File: config.mk
export PLATFORM = asap7
export DESIGN_NAME = dcp_io_arbiter
export DESIGN_NICKNAME = d
export VERILOG_FILES = /design/src/rtl/dcp_io_arbiter.sv
export SDC_FILE = /design/constraint.sdc
export NUM_CORES = 1
export LEC_CHECK = 0
export BUFFER_PORTS_ARGS = -buffer_cell BUFx2_ASAP7_75t_R
export CAP_MARGIN = 20
export CORE_MARGIN = 2
export CORE_UTILIZATION = 33
export CORNER = TC
export DETAILED_ROUTE_END_ITERATION = 16
export PLACE_DENSITY = 0.79
export SLEW_MARGIN = 10
export SYNTH_ARGS = -nofsm -noshare
export SYNTH_HDL_FRONTEND = slang
export SYNTH_HIERARCHICAL = 1
export SYNTH_MINIMUM_KEEP_SIZE = 0
export SYNTH_SLANG_ARGS = --single-unit
File: constraint.sdc
# times in ps, capacitances in fF
create_clock -name clk -period 220 [get_ports clk]
set_clock_uncertainty 10 [all_clocks]
set_input_delay 11 -clock clk [delete_from_list [all_inputs] [get_ports clk]]
set_output_delay 11 -clock clk [all_outputs]
set_load 0.5 [all_outputs]
File: src/rtl/dcp_io_arbiter.sv
// dcp_io_arbiter: shares one RX and one TX channel between N command units
//
// Two independent round-robin arbiters (one per channel). A grant is held for
// a whole req/ack transaction, then the priority pointer moves past the winner.
//
// Ports:
//   clk, rstn                  clock, synchronous active-low reset
//   req_rx/type_rx  [N]        per-unit RX request/type
//   ack_rx          [N]        per-unit RX ack (granted bit only)
//   req_tx/type_tx  [N]        per-unit TX request/type
//   dout            [N*DW]     per-unit TX data, unit i at [i*DW +: DW]
//   ack_tx          [N]        per-unit TX ack (granted bit only)
//   din_rx, flag_rx            RX data/flag broadcast from the rx unit
//   req_rx_o, type_rx_o        request/type to the rx unit
//   ack_rx_i, din_rx_i, flag_rx_i  from the rx unit
//   req_tx_o, type_tx_o, dout_o    request/type/data to the tx unit
//   ack_tx_i                   ack from the tx unit
//   gnt_rx, gnt_tx  [N]        one-hot grants, 0 when idle

module dcp_io_arb_ch #(
    parameter int N = 4
) (
    input  logic         clk,
    input  logic         rstn,
    input  logic [N-1:0] req,
    input  logic [N-1:0] type_i,
    input  logic         ack_i,
    output logic         req_o,
    output logic         type_o,
    output logic [N-1:0] ack,
    output logic [N-1:0] gnt
);
    localparam int IW = $clog2(N);

    typedef enum logic [1:0] {IDLE, BUSY, DONE} state_t;

    state_t        state_q, state_d;
    logic [IW-1:0] idx_q, idx_d, ptr_q, ptr_d, pick, nxt;
    logic          active;

    // Walk offsets downward so the smallest offset from the pointer wins.
    always_comb begin
        pick = '0;
        for (int k = N - 1; k >= 0; k--)
            if (req[(int'(ptr_q) + k) % N]) pick = IW'((int'(ptr_q) + k) % N);
    end

    assign nxt    = (int'(idx_q) == N - 1) ? '0 : idx_q + IW'(1);
    assign active = state_q != IDLE;
    assign req_o  = (state_q == BUSY) && req[idx_q];
    assign type_o = active && type_i[idx_q];
    assign gnt    = active ? N'(1) << idx_q : '0;
    assign ack    = (active && ack_i) ? N'(1) << idx_q : '0;

    always_comb begin
        state_d = state_q;
        idx_d   = idx_q;
        ptr_d   = ptr_q;
        case (state_q)
            IDLE: if (|req) begin
                idx_d   = pick;
                state_d = BUSY;
            end
            BUSY: if (ack_i) state_d = DONE;
                  else if (!req[idx_q]) begin
                      state_d = IDLE;
                      ptr_d   = nxt;
                  end
            default: if (!ack_i && !req[idx_q]) begin
                state_d = IDLE;
                ptr_d   = nxt;
            end
        endcase
    end

    always_ff @(posedge clk) begin
        if (!rstn) begin
            state_q <= IDLE;
            idx_q   <= '0;
            ptr_q   <= '0;
        end else begin
            state_q <= state_d;
            idx_q   <= idx_d;
            ptr_q   <= ptr_d;
        end
    end
endmodule

module dcp_io_arbiter #(
    parameter int N  = 4,
    parameter int DW = 32
) (
    input  logic          clk,
    input  logic          rstn,
    input  logic [N-1:0]  req_rx,
    input  logic [N-1:0]  type_rx,
    output logic [N-1:0]  ack_rx,
    input  logic [N-1:0]  req_tx,
    input  logic [N-1:0]  type_tx,
    input  logic [N*DW-1:0] dout,
    output logic [N-1:0]  ack_tx,
    output logic [DW-1:0] din_rx,
    output logic          flag_rx,
    output logic          req_rx_o,
    output logic          type_rx_o,
    input  logic          ack_rx_i,
    input  logic [DW-1:0] din_rx_i,
    input  logic          flag_rx_i,
    output logic          req_tx_o,
    output logic          type_tx_o,
    output logic [DW-1:0] dout_o,
    input  logic          ack_tx_i,
    output logic [N-1:0]  gnt_rx,
    output logic [N-1:0]  gnt_tx
);
    dcp_io_arb_ch #(.N(N)) u_rx (
        .clk(clk), .rstn(rstn), .req(req_rx), .type_i(type_rx), .ack_i(ack_rx_i),
        .req_o(req_rx_o), .type_o(type_rx_o), .ack(ack_rx), .gnt(gnt_rx)
    );

    dcp_io_arb_ch #(.N(N)) u_tx (
        .clk(clk), .rstn(rstn), .req(req_tx), .type_i(type_tx), .ack_i(ack_tx_i),
        .req_o(req_tx_o), .type_o(type_tx_o), .ack(ack_tx), .gnt(gnt_tx)
    );

    // One-hot grant makes an AND-OR mux sufficient; idle gives zero.
    always_comb begin
        dout_o = '0;
        for (int i = 0; i < N; i++)
            dout_o = dout_o | (gnt_tx[i] ? dout[i*DW +: DW] : '0);
    end

    assign din_rx  = din_rx_i;
    assign flag_rx = flag_rx_i;
endmodule
File: asap7_excerpts/config.mk
# From asap7/config.mk (excerpt)
# A value set with ?= is a default, which the design's own settings replace.
export DONT_USE_CELLS          = *x1p*_ASAP7* *xp*_ASAP7*
export DONT_USE_CELLS          += SDF* ICG*
export IO_PLACER_H             ?= M4
export IO_PLACER_V             ?= M5
export PLACE_DENSITY ?= 0.60
export MIN_ROUTING_LAYER       ?= M2
export MIN_CLK_ROUTING_LAYER   ?= M4
export MAX_ROUTING_LAYER       ?= M7
File: asap7_excerpts/tech.lef
# From asap7/lef/asap7_tech_1x_201209.lef (excerpt)
LAYER M2
  TYPE ROUTING ;
  DIRECTION HORIZONTAL ;
  WIDTH 0.018 ;
  PITCH 0.045 0.036 ;
END M2
LAYER M3
  TYPE ROUTING ;
  DIRECTION VERTICAL ;
  PITCH 0.036 ;
  WIDTH 0.018 ;
END M3
LAYER M4
  TYPE ROUTING ;
  DIRECTION HORIZONTAL ;
  PITCH 0.048 ;
  WIDTH 0.024 ;
END M4
LAYER M5
  TYPE ROUTING ;
  DIRECTION VERTICAL ;
  PITCH 0.048 ;
  WIDTH 0.024 ;
END M5
LAYER M6
  TYPE ROUTING ;
  DIRECTION HORIZONTAL ;
  PITCH 0.064 ;
  WIDTH 0.032 ;
END M6
LAYER M7
  TYPE ROUTING ;
  DIRECTION VERTICAL ;
  PITCH 0.064 ;
  WIDTH 0.032 ;
  TYPE ROUTING ;
  DIRECTION VERTICAL ;
END M7
# From asap7/lef/asap7sc7p5t_28_R_1x_220121a.lef (excerpt)
SITE asap7sc7p5t
  CLASS CORE ;
  SIZE 0.054 BY 0.270 ;
END asap7sc7p5t
File: asap7_excerpts/setRC.tcl
# From asap7/setRC.tcl (excerpt)
# Resistance in kohm and capacitance in fF, per um of wire. Final timing uses extracted values instead.
set_layer_rc -layer M2 -resistance 4.62311E-02 -capacitance 1.84542E-01
set_layer_rc -layer M3 -resistance 3.63251E-02 -capacitance 1.53955E-01
set_layer_rc -layer M4 -resistance 2.03083E-02 -capacitance 1.89434E-01
set_layer_rc -layer M5 -resistance 1.93005E-02 -capacitance 1.71593E-01
set_layer_rc -layer M6 -resistance 1.18619E-02 -capacitance 1.76146E-01
set_layer_rc -layer M7 -resistance 1.25311E-02 -capacitance 1.47030E-01
set_wire_rc -signal -resistance 3.23151E-02 -capacitance 1.73323E-01
set_wire_rc -clock -resistance 5.13971E-02 -capacitance 1.44549E-01
File: asap7_excerpts/cells.lib
/* Excerpt of the cell library that the flow read, with its values unchanged. Cells: for some kinds
   of gate, the type with the most instances after synthesis (run 1). It also covers part of the
   worst setup path after synthesis (run 1). Delay tables are given for some arcs of that path, cut
   to the rows and columns near its slews and loads. Where several tables fit an arc's edges, the
   slowest sets its delay; tables that set no delay on this path are left out. All files have the
   units and conditions of the first. Other cells, attributes and tables are omitted. */
/* asap7/lib/NLDM/asap7sc7p5t_AO_RVT_TT_nldm_211120.lib.gz */
library (asap7sc7p5t_AO_RVT_TT_nldm_211120) {
  delay_model : table_lookup;
  capacitive_load_unit (1,ff);
  leakage_power_unit : "1pW";
  time_unit : "1ps";
  voltage_unit : "1V";
  nom_temperature : 25;
  nom_voltage : 0.7;
  operating_conditions (PVT_0P7V_25C) {
    process : 1;
    temperature : 25;
    voltage : 0.7;
  }
  lu_table_template (delay_template_7x7_x1) {
    variable_1 : input_net_transition;
    variable_2 : total_output_net_capacitance;
  }
  cell (AO221x2_ASAP7_75t_R) {
    area : 0.16038;
    pin (Y) {
      direction : output;
      function : "(A1 * A2) + (B1 * B2) + (C)";
      max_capacitance : 92.16;
      timing () {
        related_pin : "B2";
        timing_sense : positive_unate;
        timing_type : combinational;
        when : "(A1 * !A2 * B1 * !C)";
        cell_fall (delay_template_7x7_x1) {
          index_1 ("5, 10, 20, 40");
          index_2 ("2.88, 5.76, 11.52");
          values ( \
            "38.2271, 44.8608, 55.8822", \
            "39.481, 46.1092, 57.1692", \
            "42.2351, 48.8747, 59.9385", \
            "48.423, 55.0303, 66.0543" \
          );
        }
      }
    }
    pin (A1) {
      direction : input;
      capacitance : 0.47135;
    }
    pin (A2) {
      direction : input;
      capacitance : 0.437134;
    }
    pin (B1) {
      direction : input;
      capacitance : 0.517559;
    }
    pin (B2) {
      direction : input;
      capacitance : 0.484716;
    }
    pin (C) {
      direction : input;
      capacitance : 0.481283;
    }
  }
  cell (AO22x1_ASAP7_75t_R) {
    area : 0.13122;
    leakage_power () {
      value : 109.675;
    }
    pin (Y) {
      direction : output;
      function : "(A1 * A2) + (B1 * B2)";
      max_capacitance : 46.08;
    }
    pin (A1) {
      direction : input;
      capacitance : 0.373286;
    }
    pin (A2) {
      direction : input;
      capacitance : 0.408576;
    }
    pin (B1) {
      direction : input;
      capacitance : 0.396932;
    }
    pin (B2) {
      direction : input;
      capacitance : 0.423442;
    }
  }
}
/* asap7/lib/NLDM/asap7sc7p5t_INVBUF_RVT_TT_nldm_220122.lib.gz */
library (asap7sc7p5t_INVBUF_RVT_TT_nldm_211120) {
  lu_table_template (delay_template_7x7_x1) {
    variable_1 : input_net_transition;
    variable_2 : total_output_net_capacitance;
  }
  cell (BUFx2_ASAP7_75t_R) {
    area : 0.0729;
    leakage_power () {
      value : 136.426;
    }
    pin (Y) {
      direction : output;
      function : "A";
      max_capacitance : 92.16;
    }
    pin (A) {
      direction : input;
      capacitance : 0.534279;
    }
  }
  cell (BUFx6f_ASAP7_75t_R) {
    area : 0.1458;
    pin (Y) {
      direction : output;
      function : "A";
      max_capacitance : 184.32;
      timing () {
        related_pin : "A";
        timing_sense : positive_unate;
        timing_type : combinational;
        cell_fall (delay_template_7x7_x1) {
          index_1 ("20, 40");
          index_2 ("5.76, 11.52");
          values ( \
            "23.4789, 27.2467", \
            "29.6023, 33.501" \
          );
        }
      }
    }
    pin (A) {
      direction : input;
      capacitance : 1.20287;
    }
  }
  cell (INVx1_ASAP7_75t_R) {
    area : 0.04374;
    leakage_power () {
      value : 51.1588;
    }
    pin (Y) {
      direction : output;
      function : "!A";
      max_capacitance : 46.08;
    }
    pin (A) {
      direction : input;
      capacitance : 0.619928;
    }
  }
}
/* asap7/lib/NLDM/asap7sc7p5t_OA_RVT_TT_nldm_211120.lib.gz */
library (asap7sc7p5t_OA_RVT_TT_nldm_211120) {
  lu_table_template (delay_template_7x7_x1) {
    variable_1 : input_net_transition;
    variable_2 : total_output_net_capacitance;
  }
  cell (OA211x2_ASAP7_75t_R) {
    area : 0.11664;
    pin (Y) {
      direction : output;
      function : "(A1 * B * C) + (A2 * B * C)";
      max_capacitance : 92.16;
      timing () {
        related_pin : "B";
        timing_sense : positive_unate;
        timing_type : combinational;
        when : "(A1 * !A2 * C)";
        cell_rise (delay_template_7x7_x1) {
          index_1 ("10, 20");
          index_2 ("1.44, 2.88, 5.76");
          values ( \
            "28.1596, 32.3016, 39.224", \
            "30.5514, 34.6914, 41.607" \
          );
        }
      }
    }
    pin (A1) {
      direction : input;
      capacitance : 0.488092;
    }
    pin (A2) {
      direction : input;
      capacitance : 0.516908;
    }
    pin (B) {
      direction : input;
      capacitance : 0.393812;
    }
    pin (C) {
      direction : input;
      capacitance : 0.404454;
    }
  }
}
/* asap7/lib/NLDM/asap7sc7p5t_SIMPLE_RVT_TT_nldm_211120.lib.gz */
library (asap7sc7p5t_SIMPLE_RVT_TT_nldm_211120) {
  lu_table_template (delay_template_7x7_x1) {
    variable_1 : input_net_transition;
    variable_2 : total_output_net_capacitance;
  }
  cell (AND2x4_ASAP7_75t_R) {
    area : 0.1458;
    pin (Y) {
      direction : output;
      function : "(A * B)";
      max_capacitance : 184.32;
      timing () {
        related_pin : "A";
        timing_sense : positive_unate;
        timing_type : combinational;
        cell_fall (delay_template_7x7_x1) {
          index_1 ("5, 10, 20");
          index_2 ("2.88, 5.76, 11.52");
          values ( \
            "19.2919, 22.3736, 27.6542", \
            "21.0385, 24.1266, 29.4089", \
            "24.7494, 27.8549, 33.1097" \
          );
        }
      }
    }
    pin (A) {
      direction : input;
      capacitance : 1.02282;
    }
    pin (B) {
      direction : input;
      capacitance : 0.986417;
    }
  }
  cell (AND3x1_ASAP7_75t_R) {
    area : 0.08748;
    leakage_power () {
      value : 100.76;
    }
    pin (Y) {
      direction : output;
      function : "(A * B * C)";
      max_capacitance : 46.08;
    }
    pin (A) {
      direction : input;
      capacitance : 0.589755;
    }
    pin (B) {
      direction : input;
      capacitance : 0.553015;
    }
    pin (C) {
      direction : input;
      capacitance : 0.55229;
    }
  }
}
The excerpt's cells in the synthesized netlist (run 1)
{"lib_cell": "BUFx2", "count": 41, "area_um2": 2.989}
{"lib_cell": "AO22x1", "count": 33, "area_um2": 4.330}
{"lib_cell": "AND3x1", "count": 22, "area_um2": 1.925}
{"lib_cell": "INVx1", "count": 20, "area_um2": 0.875}
{"lib_cell": "OA211x2", "count": 11, "area_um2": 1.283}
{"lib_cell": "BUFx6f", "count": 5, "area_um2": 0.729}
{"lib_cell": "AO221x2", "count": 3, "area_um2": 0.481}
{"lib_cell": "AND2x4", "count": 2, "area_um2": 0.292}
{"lib_cell": "types not in the excerpt (22)", "count": 129, "area_um2": 16.475}
{"lib_cell": "all cells", "count": 266, "area_um2": 29.379}

Worst setup path after synthesis (run 1), arc by arc
No wires, ideal clock.
{"block": "synth_path_start", "kind": "register to register", "launch_clock_arrival_ps": 0.0}
{"lib_cell": "DFFHQNx1", "arc": "CLK->QN", "edge_in_out": "rise->fall", "in_slew_ps": 0.0, "fanout": 3, "load_fF": 2.29, "arc_delay_ps": 53.8, "out_arrival_ps": 53.8}
{"lib_cell": "BUFx6f", "arc": "A->Y", "edge_in_out": "fall->fall", "in_slew_ps": 30.9, "fanout": 10, "load_fF": 6.67, "arc_delay_ps": 27.4, "out_arrival_ps": 81.2}
{"lib_cell": "AND2x4", "arc": "A->Y", "edge_in_out": "fall->fall", "in_slew_ps": 12.9, "fanout": 1, "load_fF": 0.82, "arc_delay_ps": 19.9, "out_arrival_ps": 101.1}
{"lib_cell": "AO211x2", "arc": "B->Y", "edge_in_out": "fall->fall", "in_slew_ps": 6.5, "fanout": 3, "load_fF": 1.47, "arc_delay_ps": 24.1, "out_arrival_ps": 125.2}
{"lib_cell": "AO221x2", "arc": "B2->Y", "edge_in_out": "fall->fall", "in_slew_ps": 11.1, "fanout": 4, "load_fF": 2.99, "arc_delay_ps": 40.0, "out_arrival_ps": 165.3}
{"lib_cell": "NAND2x1", "arc": "B->Y", "edge_in_out": "fall->rise", "in_slew_ps": 20.1, "fanout": 1, "load_fF": 0.39, "arc_delay_ps": 11.8, "out_arrival_ps": 177.0}
{"lib_cell": "OA211x2", "arc": "B->Y", "edge_in_out": "rise->rise", "in_slew_ps": 18.1, "fanout": 1, "load_fF": 0.56, "arc_delay_ps": 27.6, "out_arrival_ps": 204.6}
{"block": "synth_path_end", "arrival_ps": 204.6, "t_required_ps": 189.9, "path_slack_ps": -14.7}

==> metrics.txt, run 1 <==
Clk Tree Root Cell=BUFx2; Max-Cap Viols=0; reg2reg end=u_tx/ptr_q[1]; Clock transition at path regs=21 ps; CTS tree=built; Yosys top cell area share=14.89%; DR vias/cell=7.088; H-tree levels=1; total track usage=8.545%; Ports=266; Final GP Congestion=0.5612; worst hold path type=input port to flip-flop; reg2reg setup slack=-24 ps; Synth area leaders=AO221x1, AO22x1, DFFHQNx1; WL final=1438 microns; RR Startpoint=u_tx/idx_q[1]; WL M2=452 microns; Slew @ Worst Pin=56.12 ps; vias=3785; routed wire length on M4=287 microns; Yosys top cell by area=AO221x1; Tmin final=281.9 ps; outcome=finished with violations; Die H=13.44 microns; Critical Path Start Type=flip-flop; M3 wire length=599 microns; CTS Buffer Depth=2; hold_ws=8.661 ps; Top FF cell, synth=DFFHQNx1; Synth Register Bits=12; hold violation count in the final report=0; failing checks=setup timing; Crit path depth=6; crit share post-route=128.1%; hold path start=ack_tx_i; share of cells above drive strength 1=65.88%; Non-Filler Instances=534; filler instances=419; Detail Route Antenna Nets=0; Synth Cell Area=29.38 sq um; leakage power=48.65 nW; Crit path required time=199 ps; Top Metal Used=M6; PD cells=9876 mW/mm^2; # rows=34; setup TNS=-2422 ps; later-pin clock latency in the skew report=40 ps; Synth async-reset ratio=0%; final core utilization=56.75%; worst r2r path cells=7; Peak VDD IR=2.409 mV; Yosys warning total=34; Max Slew Vio Count=0; first-pass GRT wire length=1960 microns; Critical Path AT=261 ps; Critical-path top delay cell=DFFHQNx1; max incr delay on CP=61 ps; Setup crit start=u_tx/state_q[1]; clock sink count=12; Seq/Total Area, Yosys=11.91%; critical path peak fanout=12; post-synth cell types=30; Routed WL per cell=2.693 microns; CTS Buf Count=3; HPWL Detailed=1179 microns; Die Wd=13.44 microns; top-count cell post-synth=BUFx2; Cell Chain, Critical Path=NAND2x1, AND3x2, BUFx4f, AO22x1, AO221x1, BUFx2; Slew HR=82.46%; total grt overflow=0; drt initial violations=114; Critical Path End=dout_o[1]; P&R area growth vs syn=65.66%; vias in the first global route=3347; final instance area=48.67 sq um; diodes inserted=0; Worst Path Buf+Inv=2; residual DRC count=0; RSZ-0062 raised after global routing=yes; pin count of the biggest net entering global routing=34; max frequency=3548 MHz; cell family with most CP delay=simple AND/OR/NAND/NOR gates; final setup fails=58; placed cell count=508; syn nets=447; post-layout net count=649; top cells by count, synth=BUFx2, AO22x1, AO221x1; CP Class=flip-flop to primary output; Synth Instances=266; Core ar.=85.76 sq um; Crit. End Element=primary output; number of iterations in the first detailed-routing pass=4; die area=180.5 sq um; mean post-synth cell area=0.1104 sq um; Placement Cell Area=44.47 sq um; Initial Util=34.26%; Buffers on Ports=199; setup ws final=-61.86 ps
==> what timing repair did <==
action,4_1_cts,5_1_grt
hold endpoints to repair,8,0
setup endpoints to repair,54,59
gates cloned,4,2
gates resized for setup,48,23
hold buffers,1,0
setup buffers,11,9
pin swaps,12,12
==> how the worst min path moves through the flow <==
stage | to | slack (ps) | depth (start not counted)
floorplan | u_rx/ptr_q[0] | 3 | 1
global placement | din_rx[15] | 12 | 0
finish | u_tx/state_q[1] | 9 | 3
global route | u_tx/state_q[1] | 8 | 3
CTS | u_tx/state_q[1] | 7 | 3
detailed placement | din_rx[15] | 12 | 0
==> area by class of cell <==
| type | count | area (sq um) | area share [%] |
|---|---|---|---|
| Clock buffer | 3 | 0.2187 | 0.4494 |
| Inverter | 21 | 1.021 | 2.097 |
| Multi-Input combinational cell | 180 | 21.17 | 43.50 |
| Sequential cell | 12 | 3.499 | 7.190 |
| Tap cell | 68 | 1.983 | 4.074 |
| Timing Repair Buffer | 250 | 20.78 | 42.69 |
==> per-layer routing <==
metal	global-route usage [%]	vias up
M7	0	-
M4	6.431	132
M5	2.922	20
M2	16.24	1849
M3	16.10	388
M6	0.4749	0
M1	-	1396
==> tightest hold or removal path, delay by kind of cell <==
family	cells	cell delay (ps)
buffers and inverters	1	22
AO/OA/AOI/OAI	1	22
AND/OR/NAND/NOR	1	18
==> sequential cells by signal, indices dropped and copies added (netlist names) <==
signal and flops:
u_rx/idx_q 2, u_rx/ptr_q 2, u_rx/state_q 2, u_tx/idx_q 2, u_tx/ptr_q 2, u_tx/state_q 2
==> cells in the final DEF, fill, tap and decap left out <==
cell type | synthesis | routed
AND2x2 | 13 | 7
AND2x4 | 2 | 8
AND3x1 | 22 | 19
AND3x2 | 0 | 2
AND3x4 | 0 | 1
AND4x1 | 4 | 4
AND4x2 | 1 | 1
AO211x2 | 2 | 2
AO21x1 | 8 | 8
AO221x1 | 30 | 30
AO221x2 | 3 | 3
AO22x1 | 33 | 33
AO32x1 | 1 | 1
AOI21x1 | 2 | 2
BUFx2 | 41 | 184
BUFx3 | 7 | 41
BUFx4f | 0 | 3
BUFx6f | 5 | 25
DFFHQNx1 | 12 | 12
INVx1 | 20 | 16
INVx2 | 1 | 3
INVx3 | 0 | 2
NAND2x1 | 8 | 7
NAND2x2 | 0 | 1
NOR2x1 | 5 | 5
NOR2x2 | 1 | 1
OA211x2 | 11 | 11
OA21x2 | 5 | 5
OAI21x1 | 4 | 4
OR2x2 | 3 | 3
OR2x4 | 1 | 1
OR3x1 | 11 | 11
OR4x1 | 7 | 7
OR4x2 | 1 | 1
XOR2x2 | 2 | 2
==> through the flow <==
step	total power, mW	worst slack (ps)
after floorplan	0.2773	-12.87
after global placement	0.3967	-16.78
after detailed placement	0.3996	-17.47
after CTS	0.4670	-60.88
after global routing	0.4985	-73.30
final	0.4806	-61.86
==> power by group <==
group | switching (mW) | leakage (nW) | internal, mW
Combinational | 0.135 | 45.8 | 0.227
Sequential | 0.00794 | 2.69 | 0.0770
Clock | 0.0194 | 0.205 | 0.0141
Total | 0.162 | 48.7 | 0.318
==> kinds of logic after synthesis <==
logic type             count (synthesis)  synth area share [%]
AO/OA/AOI/OAI                         99                 44.12
flip-flops                            12                 11.91
AND/OR/NAND/NOR                       79                 24.96
buffers and inverters                 74                 17.92
XOR/XNOR                               2                 1.092
Note: power is estimated with default switching activity, not from simulation.
==> run 2, diff against run 1 <==
--- a/config.mk
+++ b/config.mk
@@ -11,7 +11,7 @@
 export CORE_UTILIZATION = 33
 export CORNER = TC
 export DETAILED_ROUTE_END_ITERATION = 16
-export PLACE_DENSITY = 0.79
+export PLACE_DENSITY_LB_ADDON = 0.12
 export SLEW_MARGIN = 10
 export SYNTH_ARGS = -nofsm -noshare
 export SYNTH_HDL_FRONTEND = slang
==> run 2 against run 1 <==
- the flow still finishes with violations (setup timing)
- cell count did not move
- worst setup slack got worse by 5.4 ps
- via count decreased by 1.3%
- sequential share of layout area about the same
- sequential power about the same
- highest routed layer unchanged
- total power is 2.9% higher
- largest power group unchanged
- count of clock-buffer cells in the layout increased by 1
- register-to-register slack worse by 24 ps
==> metrics.txt, run 2 (synthesis results as in run 1) <==
Slew HR=83.59% (+1.1 points); failing checks=setup timing; vias=3736 (-1.3%); clock sink count=12 (unchanged); Die H=13.44 microns (unchanged); Clock transition at path regs=23 ps (+3 ps); number of iterations in the first detailed-routing pass=4 (unchanged); diodes inserted=0 (unchanged); leakage power=48.66 nW (about the same); worst slack at placement=-22.86 ps (-5.390 ps); Final GP Congestion=0.5640 (+0.50%); drt initial violations=119 (+4.4%); HPWL Detailed=1163 microns (-1.4%); Detail Route Antenna Nets=0 (unchanged); max incr delay on CP=67 ps (+6 ps); max frequency=3481 MHz (-1.9%); CP Class=flip-flop to primary output; die area=180.5 sq um (unchanged); total grt overflow=0 (unchanged); Ports=266 (unchanged); RSZ-0062 raised after global routing=yes; Clk Tree Root Cell=BUFx2; Core ar.=85.76 sq um (unchanged); WL final=1407 microns (-2.2%); Critical-path top delay cell=DFFHQNx1; H-tree levels=1 (unchanged); WL M2=455 microns (+0.66%); most frequent CP cell=BUFx3; Critical Path Start Type=flip-flop; crit share post-route=130.6% (+2.4 points); residual DRC count=0 (unchanged); Critical Path AT=266 ps (+5 ps); # rows=34 (unchanged); final instance area=48.71 sq um (about the same); outcome=finished with violations; Routed WL per cell=2.635 microns (-2.2%); Buffers on Ports=199 (unchanged); vias in the first global route=3504 (+4.7%); Crit path required time=199 ps (about the same); CTS tree=built; final setup fails=59 (+1.7%); critical path peak fanout=7 (-5); Peak VDD IR=2.368 mV (-1.7%); share of cells above drive strength 1=65.88% (unchanged); total track usage=8.684% (+0.14 points); Initial Util=34.26% (unchanged); CTS Buffer Depth=2 (unchanged); DR vias/cell=6.996 (-1.3%); P&R area growth vs syn=65.80% (about the same); M3 wire length=596 microns (-0.50%); Tmin final=287.2 ps (+5.386 ps); post-layout net count=648 (-0.15%); hold violation count in the final report=0 (unchanged); later-pin clock latency in the skew report=41 ps (+2 ps); routed wire length on M4=243 microns (-15%); worst hold path type=input port to flip-flop; CTS Buf Count=3 (unchanged); Slew @ Worst Pin=52.53 ps (-3.595 ps); setup ws final=-67.25 ps (-5.386 ps); PD cells=10150 mW/mm^2 (+2.8%); first-pass GRT wire length=2005 microns (+2.3%); Placement Cell Area=44.70 sq um (+0.52%); Crit. End Element=primary output; filler instances=495 (+18%); most frequent cells in the layout=BUFx2, BUFx3, AO22x1; reg2reg setup slack=-49 ps (-24 ps); Max-Cap Viols=0 (unchanged); Max Slew Vio Count=0 (unchanged); Die Wd=13.44 microns (unchanged); Cell Chain, Critical Path=NAND2x1, AND3x2, BUFx3, AO22x1, AO221x2, BUFx3; commonest non-fill, non-tap cell in the layout=BUFx2; hold_ws=5.688 ps (-2.973 ps); pin count of the biggest net entering global routing=27 (-21%)
run 2: metal layers:
metal,global-route usage (%),vias up,share of wire (%)
M1,-,1395,-
M2,16.12,1865,32
M3,16.46,324,42
M4,6.014,132,17
M5,3.844,20,7.6
M6,0.4410,0,0.36
M7,0,-,0
run 2: worst paths after layout:
check	startpoint	endpoint	cells after the start
max reg2reg	u_tx/idx_q[1]	u_tx/ptr_q[1]	8
min	ack_tx_i	u_tx/state_q[1]	3
max	u_tx/state_q[0]	dout_o[29]	6
min reg2reg	u_rx/ptr_q[1]	u_rx/ptr_q[1]	2
run 2: worst max-delay path, delay by kind of cell, from the launching register on:
kind / cells / cell delay [ps]
AO/OA/AOI/OAI: 2 / 63
buffers and inverters: 2 / 43
flip-flops: 1 / 67
AND/OR/NAND/NOR: 2 / 51
run 2: power by group:
group / internal, mW / switching (mW)
registers: 0.0769 / 0.00814
logic: 0.231 / 0.133
clock network: 0.0222 / 0.0223
total: 0.331 / 0.164
run 2: layout make-up:
cell class	count	area (sq um)	area share [%]
clock buffers	4	0.3353	0.6884
inverters	21	1.021	2.095
multi-input cells	180	21.13	43.37
flip-flops and latches	12	3.499	7.183
well taps	68	1.983	4.071
repair buffers	249	20.75	42.59
run 2: through the flow:
step	power (mW)	std cells	TNS (ps)	utilization, %
final	0.4944	534	-2679	56.80
after global routing	0.5159	534	-3207	56.80
after CTS	0.4864	530	-2713	55.70
after detailed placement	0.4056	510	-655.1	52.13
after global placement	0.4049	510	-546.0	52.13
after floorplan	0.2773	266	-234.7	-
run 2: what timing repair did:
action / in CTS / in global routing
hold endpoints to repair: 8 / 0
resized for setup: 51 / 19
gates cloned: 2 / 2
setup endpoints to repair: 55 / 61
pin swaps: 30 / 12
hold buffers: 1 / 0
setup buffers: 13 / 3
==> run 3, diff against run 2 <==
--- a/config.mk
+++ b/config.mk
@@ -8,8 +8,9 @@
 export BUFFER_PORTS_ARGS = -buffer_cell BUFx2_ASAP7_75t_R
 export CAP_MARGIN = 20
 export CORE_MARGIN = 2
-export CORE_UTILIZATION = 33
+export CORE_UTILIZATION = 37
 export CORNER = TC
+export CTS_BUF_LIST = BUFx8_ASAP7_75t_R
 export DETAILED_ROUTE_END_ITERATION = 16
 export PLACE_DENSITY_LB_ADDON = 0.12
 export SLEW_MARGIN = 10
==> constraint.sdc (replaced) <==
# times in ps, capacitances in fF
create_clock -name clk -period 270 [get_ports clk]
set_clock_uncertainty 10 [all_clocks]
set_input_delay 13.5 -clock clk [delete_from_list [all_inputs] [get_ports clk]]
set_output_delay 13.5 -clock clk [all_outputs]
set_load 0.5 [all_outputs]
==> run 3 against run 2 <==
- register-to-register slack improved by 69 ps
- worst hold slack improved by 6.1 ps
- the run still ends with setup timing unresolved
- total power decreased by 20%
==> metrics.txt, run 3 (synthesis results as in run 1) <==
max frequency=3393 MHz; Placement Cell Area=42.68 sq um (-4.5%); later-pin clock latency in the skew report=43 ps (about the same); crit share post-route=109.1%; Slew HR=77.09% (-6.5 points); Peak VDD IR=2.383 mV (+0.61%); PD cells=8879 mW/mm^2 (-13%); Clock transition at path regs=12 ps (-11 ps); Clk Tree Root Cell=BUFx8; internal cell power=0.2688 mW (-19%); CP Class=flip-flop to primary output; Critical Path Start Type=flip-flop; final setup fails=34 (-42%); diodes inserted=0 (unchanged); residual DRC count=0 (unchanged); share of cells above drive strength 1=63.01% (-2.9 points); Routed WL per cell=2.940 microns (+12%); Initial Util=38.40% (+4.1 points); filler instances=438 (-12%); HPWL Detailed=1229 microns (+5.7%); outcome=finished with violations; Critical Path AT=271 ps (+5 ps); commonest non-fill, non-tap cell in the layout=BUFx2; Core ar.=76.52 sq um (-11%); most frequent cells in the layout=BUFx2, AO22x1, AO221x1; failing checks=setup timing; Comb power frac=63.9% (-9.9 points); Die Wd=12.91 microns (-3.9%); worst hold path type=input port to flip-flop; CTS Buffer Depth=2 (unchanged); leakage power=40.47 nW (-17%); WL final=1476 microns (+4.9%); Critical-path top delay cell=DFFHQNx1; CTS Buf Count=3 (unchanged); vias=3719 (-0.46%); RSZ-0062 raised after global routing=yes; die area=166.7 sq um (-7.7%); P&R area growth vs syn=52.50%; Tmin final=294.7 ps; CTS tree=built; switching power=0.1289 mW (-21%); setup ws final=-24.70 ps (+42.54 ps); max incr delay on CP=64 ps (-2 ps); Slew @ Worst Pin=73.32 ps (+20.79 ps); clock sink count=12 (unchanged); post-layout net count=620 (-4.3%); Crit path required time=247 ps (+47 ps); Crit. End Element=primary output; Cell Chain, Critical Path=NAND2x1, AND3x2, BUFx6f, AO22x1, AO221x1, BUFx2; Final GP Congestion=0.6043 (+7.1%); Net Sw Frac=32.41% (-0.73 points); pin count of the biggest net entering global routing=34 (+26%); number of iterations in the first detailed-routing pass=4 (unchanged); Clk pwr share=17.6% (+8.6 points); first-pass GRT wire length=2045 microns (+2.0%); critical path peak fanout=17 (+10); Reg power frac=18.5% (+1.3 points); # rows=32 (-5.9%); drt initial violations=140 (+18%); total track usage=9.827% (+1.1 points); H-tree levels=1 (unchanged); final instance area=44.80 sq um (-8.0%); Die H=12.91 microns (-3.9%); placed cell count=487 (-4.5%); total grt overflow=0 (unchanged); DR vias/cell=7.408 (+5.9%); Non-Filler Instances=502 (-6.0%); Ports=266 (unchanged); hold violation count in the final report=0 (unchanged); vias in the first global route=3236 (-7.6%); Max-Cap Viols=0 (unchanged); Detail Route Antenna Nets=0 (unchanged); Max Slew Vio Count=0 (unchanged); Buffers on Ports=199 (unchanged); final core utilization=58.56% (+1.8 points)
run 3: cell type report:
| type | instances | area (sq um) | share of cell area (%) |
|---|---|---|---|
| inverters | 21 | 0.9477 | 2.115 |
| clock buffers | 4 | 0.6998 | 1.562 |
| multi-input cells | 180 | 20.82 | 46.47 |
| well taps | 64 | 1.866 | 4.165 |
| repair buffers | 221 | 16.94 | 37.81 |
| flip-flops and latches | 12 | 3.528 | 7.875 |
run 3: metal layers:
| metal | track usage (%) | vias up | routed length [microns] |
|---|---|---|---|
| M6 | 0.5553 | 0 | 6 |
| M5 | 5.930 | 14 | 154 |
| M7 | 0 | - | 0 |
| M4 | 7.606 | 160 | 276 |
| M1 | - | 1339 | - |
| M2 | 19.04 | 1811 | 486 |
| M3 | 16.18 | 395 | 553 |
run 3: stage by stage:
| step | TNS [ps] | hold WS [ps] | power (mW) | worst slack, ps |
|---|---|---|---|---|
| floorplan | 0 | 5.352 | 0.2257 | 35.33 |
| global placement | 0 | 17.01 | 0.3131 | 13.85 |
| detailed placement | 0 | 17.01 | 0.3137 | 10.03 |
| CTS | -689.3 | 10.77 | 0.3899 | -24.31 |
| global route | -946.1 | 12.20 | 0.4124 | -31.23 |
| finish | -695.9 | 11.75 | 0.3978 | -24.70 |
run 3: path summary, 6_finish.rpt:
| path | slack [ps] | to | startpoint | cells past startpoint |
|---|---|---|---|---|
| setup / recovery | -25 | dout_o[9] | u_tx/state_q[0] | 6 |
| hold / removal | 12 | u_tx/state_q[1] | ack_tx_i | 3 |
| setup reg to reg | 21 | u_tx/ptr_q[0] | u_tx/idx_q[1] | 6 |
| hold reg to reg | 74 | u_rx/ptr_q[1] | u_rx/ptr_q[1] | 2 |
run 3: worst max-delay path, delay by kind of cell (launching register included):
family,cells,cell delay [ps]
flip-flops,1,64
AO/OA/AOI/OAI,2,49
AND/OR/NAND/NOR,2,68
buffers and inverters,2,45
run 3: what timing repair did:
item	CTS	global route
setup buffers	4	4
gates cloned	1	1
pin swaps	7	14
gates resized for setup	13	7
endpoints found under the hold margin	6	0
setup endpoints to repair	37	38
hold buffers	1	0
run 3: power groups by stage:
stage / clock (mW) / sequential (mW) / combinational (mW)
finish: 0.0698 / 0.0736 / 0.254
global route: 0.0721 / 0.0743 / 0.266
CTS: 0.0698 / 0.0740 / 0.246
detailed placement: 0 / 0.0758 / 0.238
global placement: 0 / 0.0758 / 0.237
floorplan: 0 / 0.0704 / 0.155
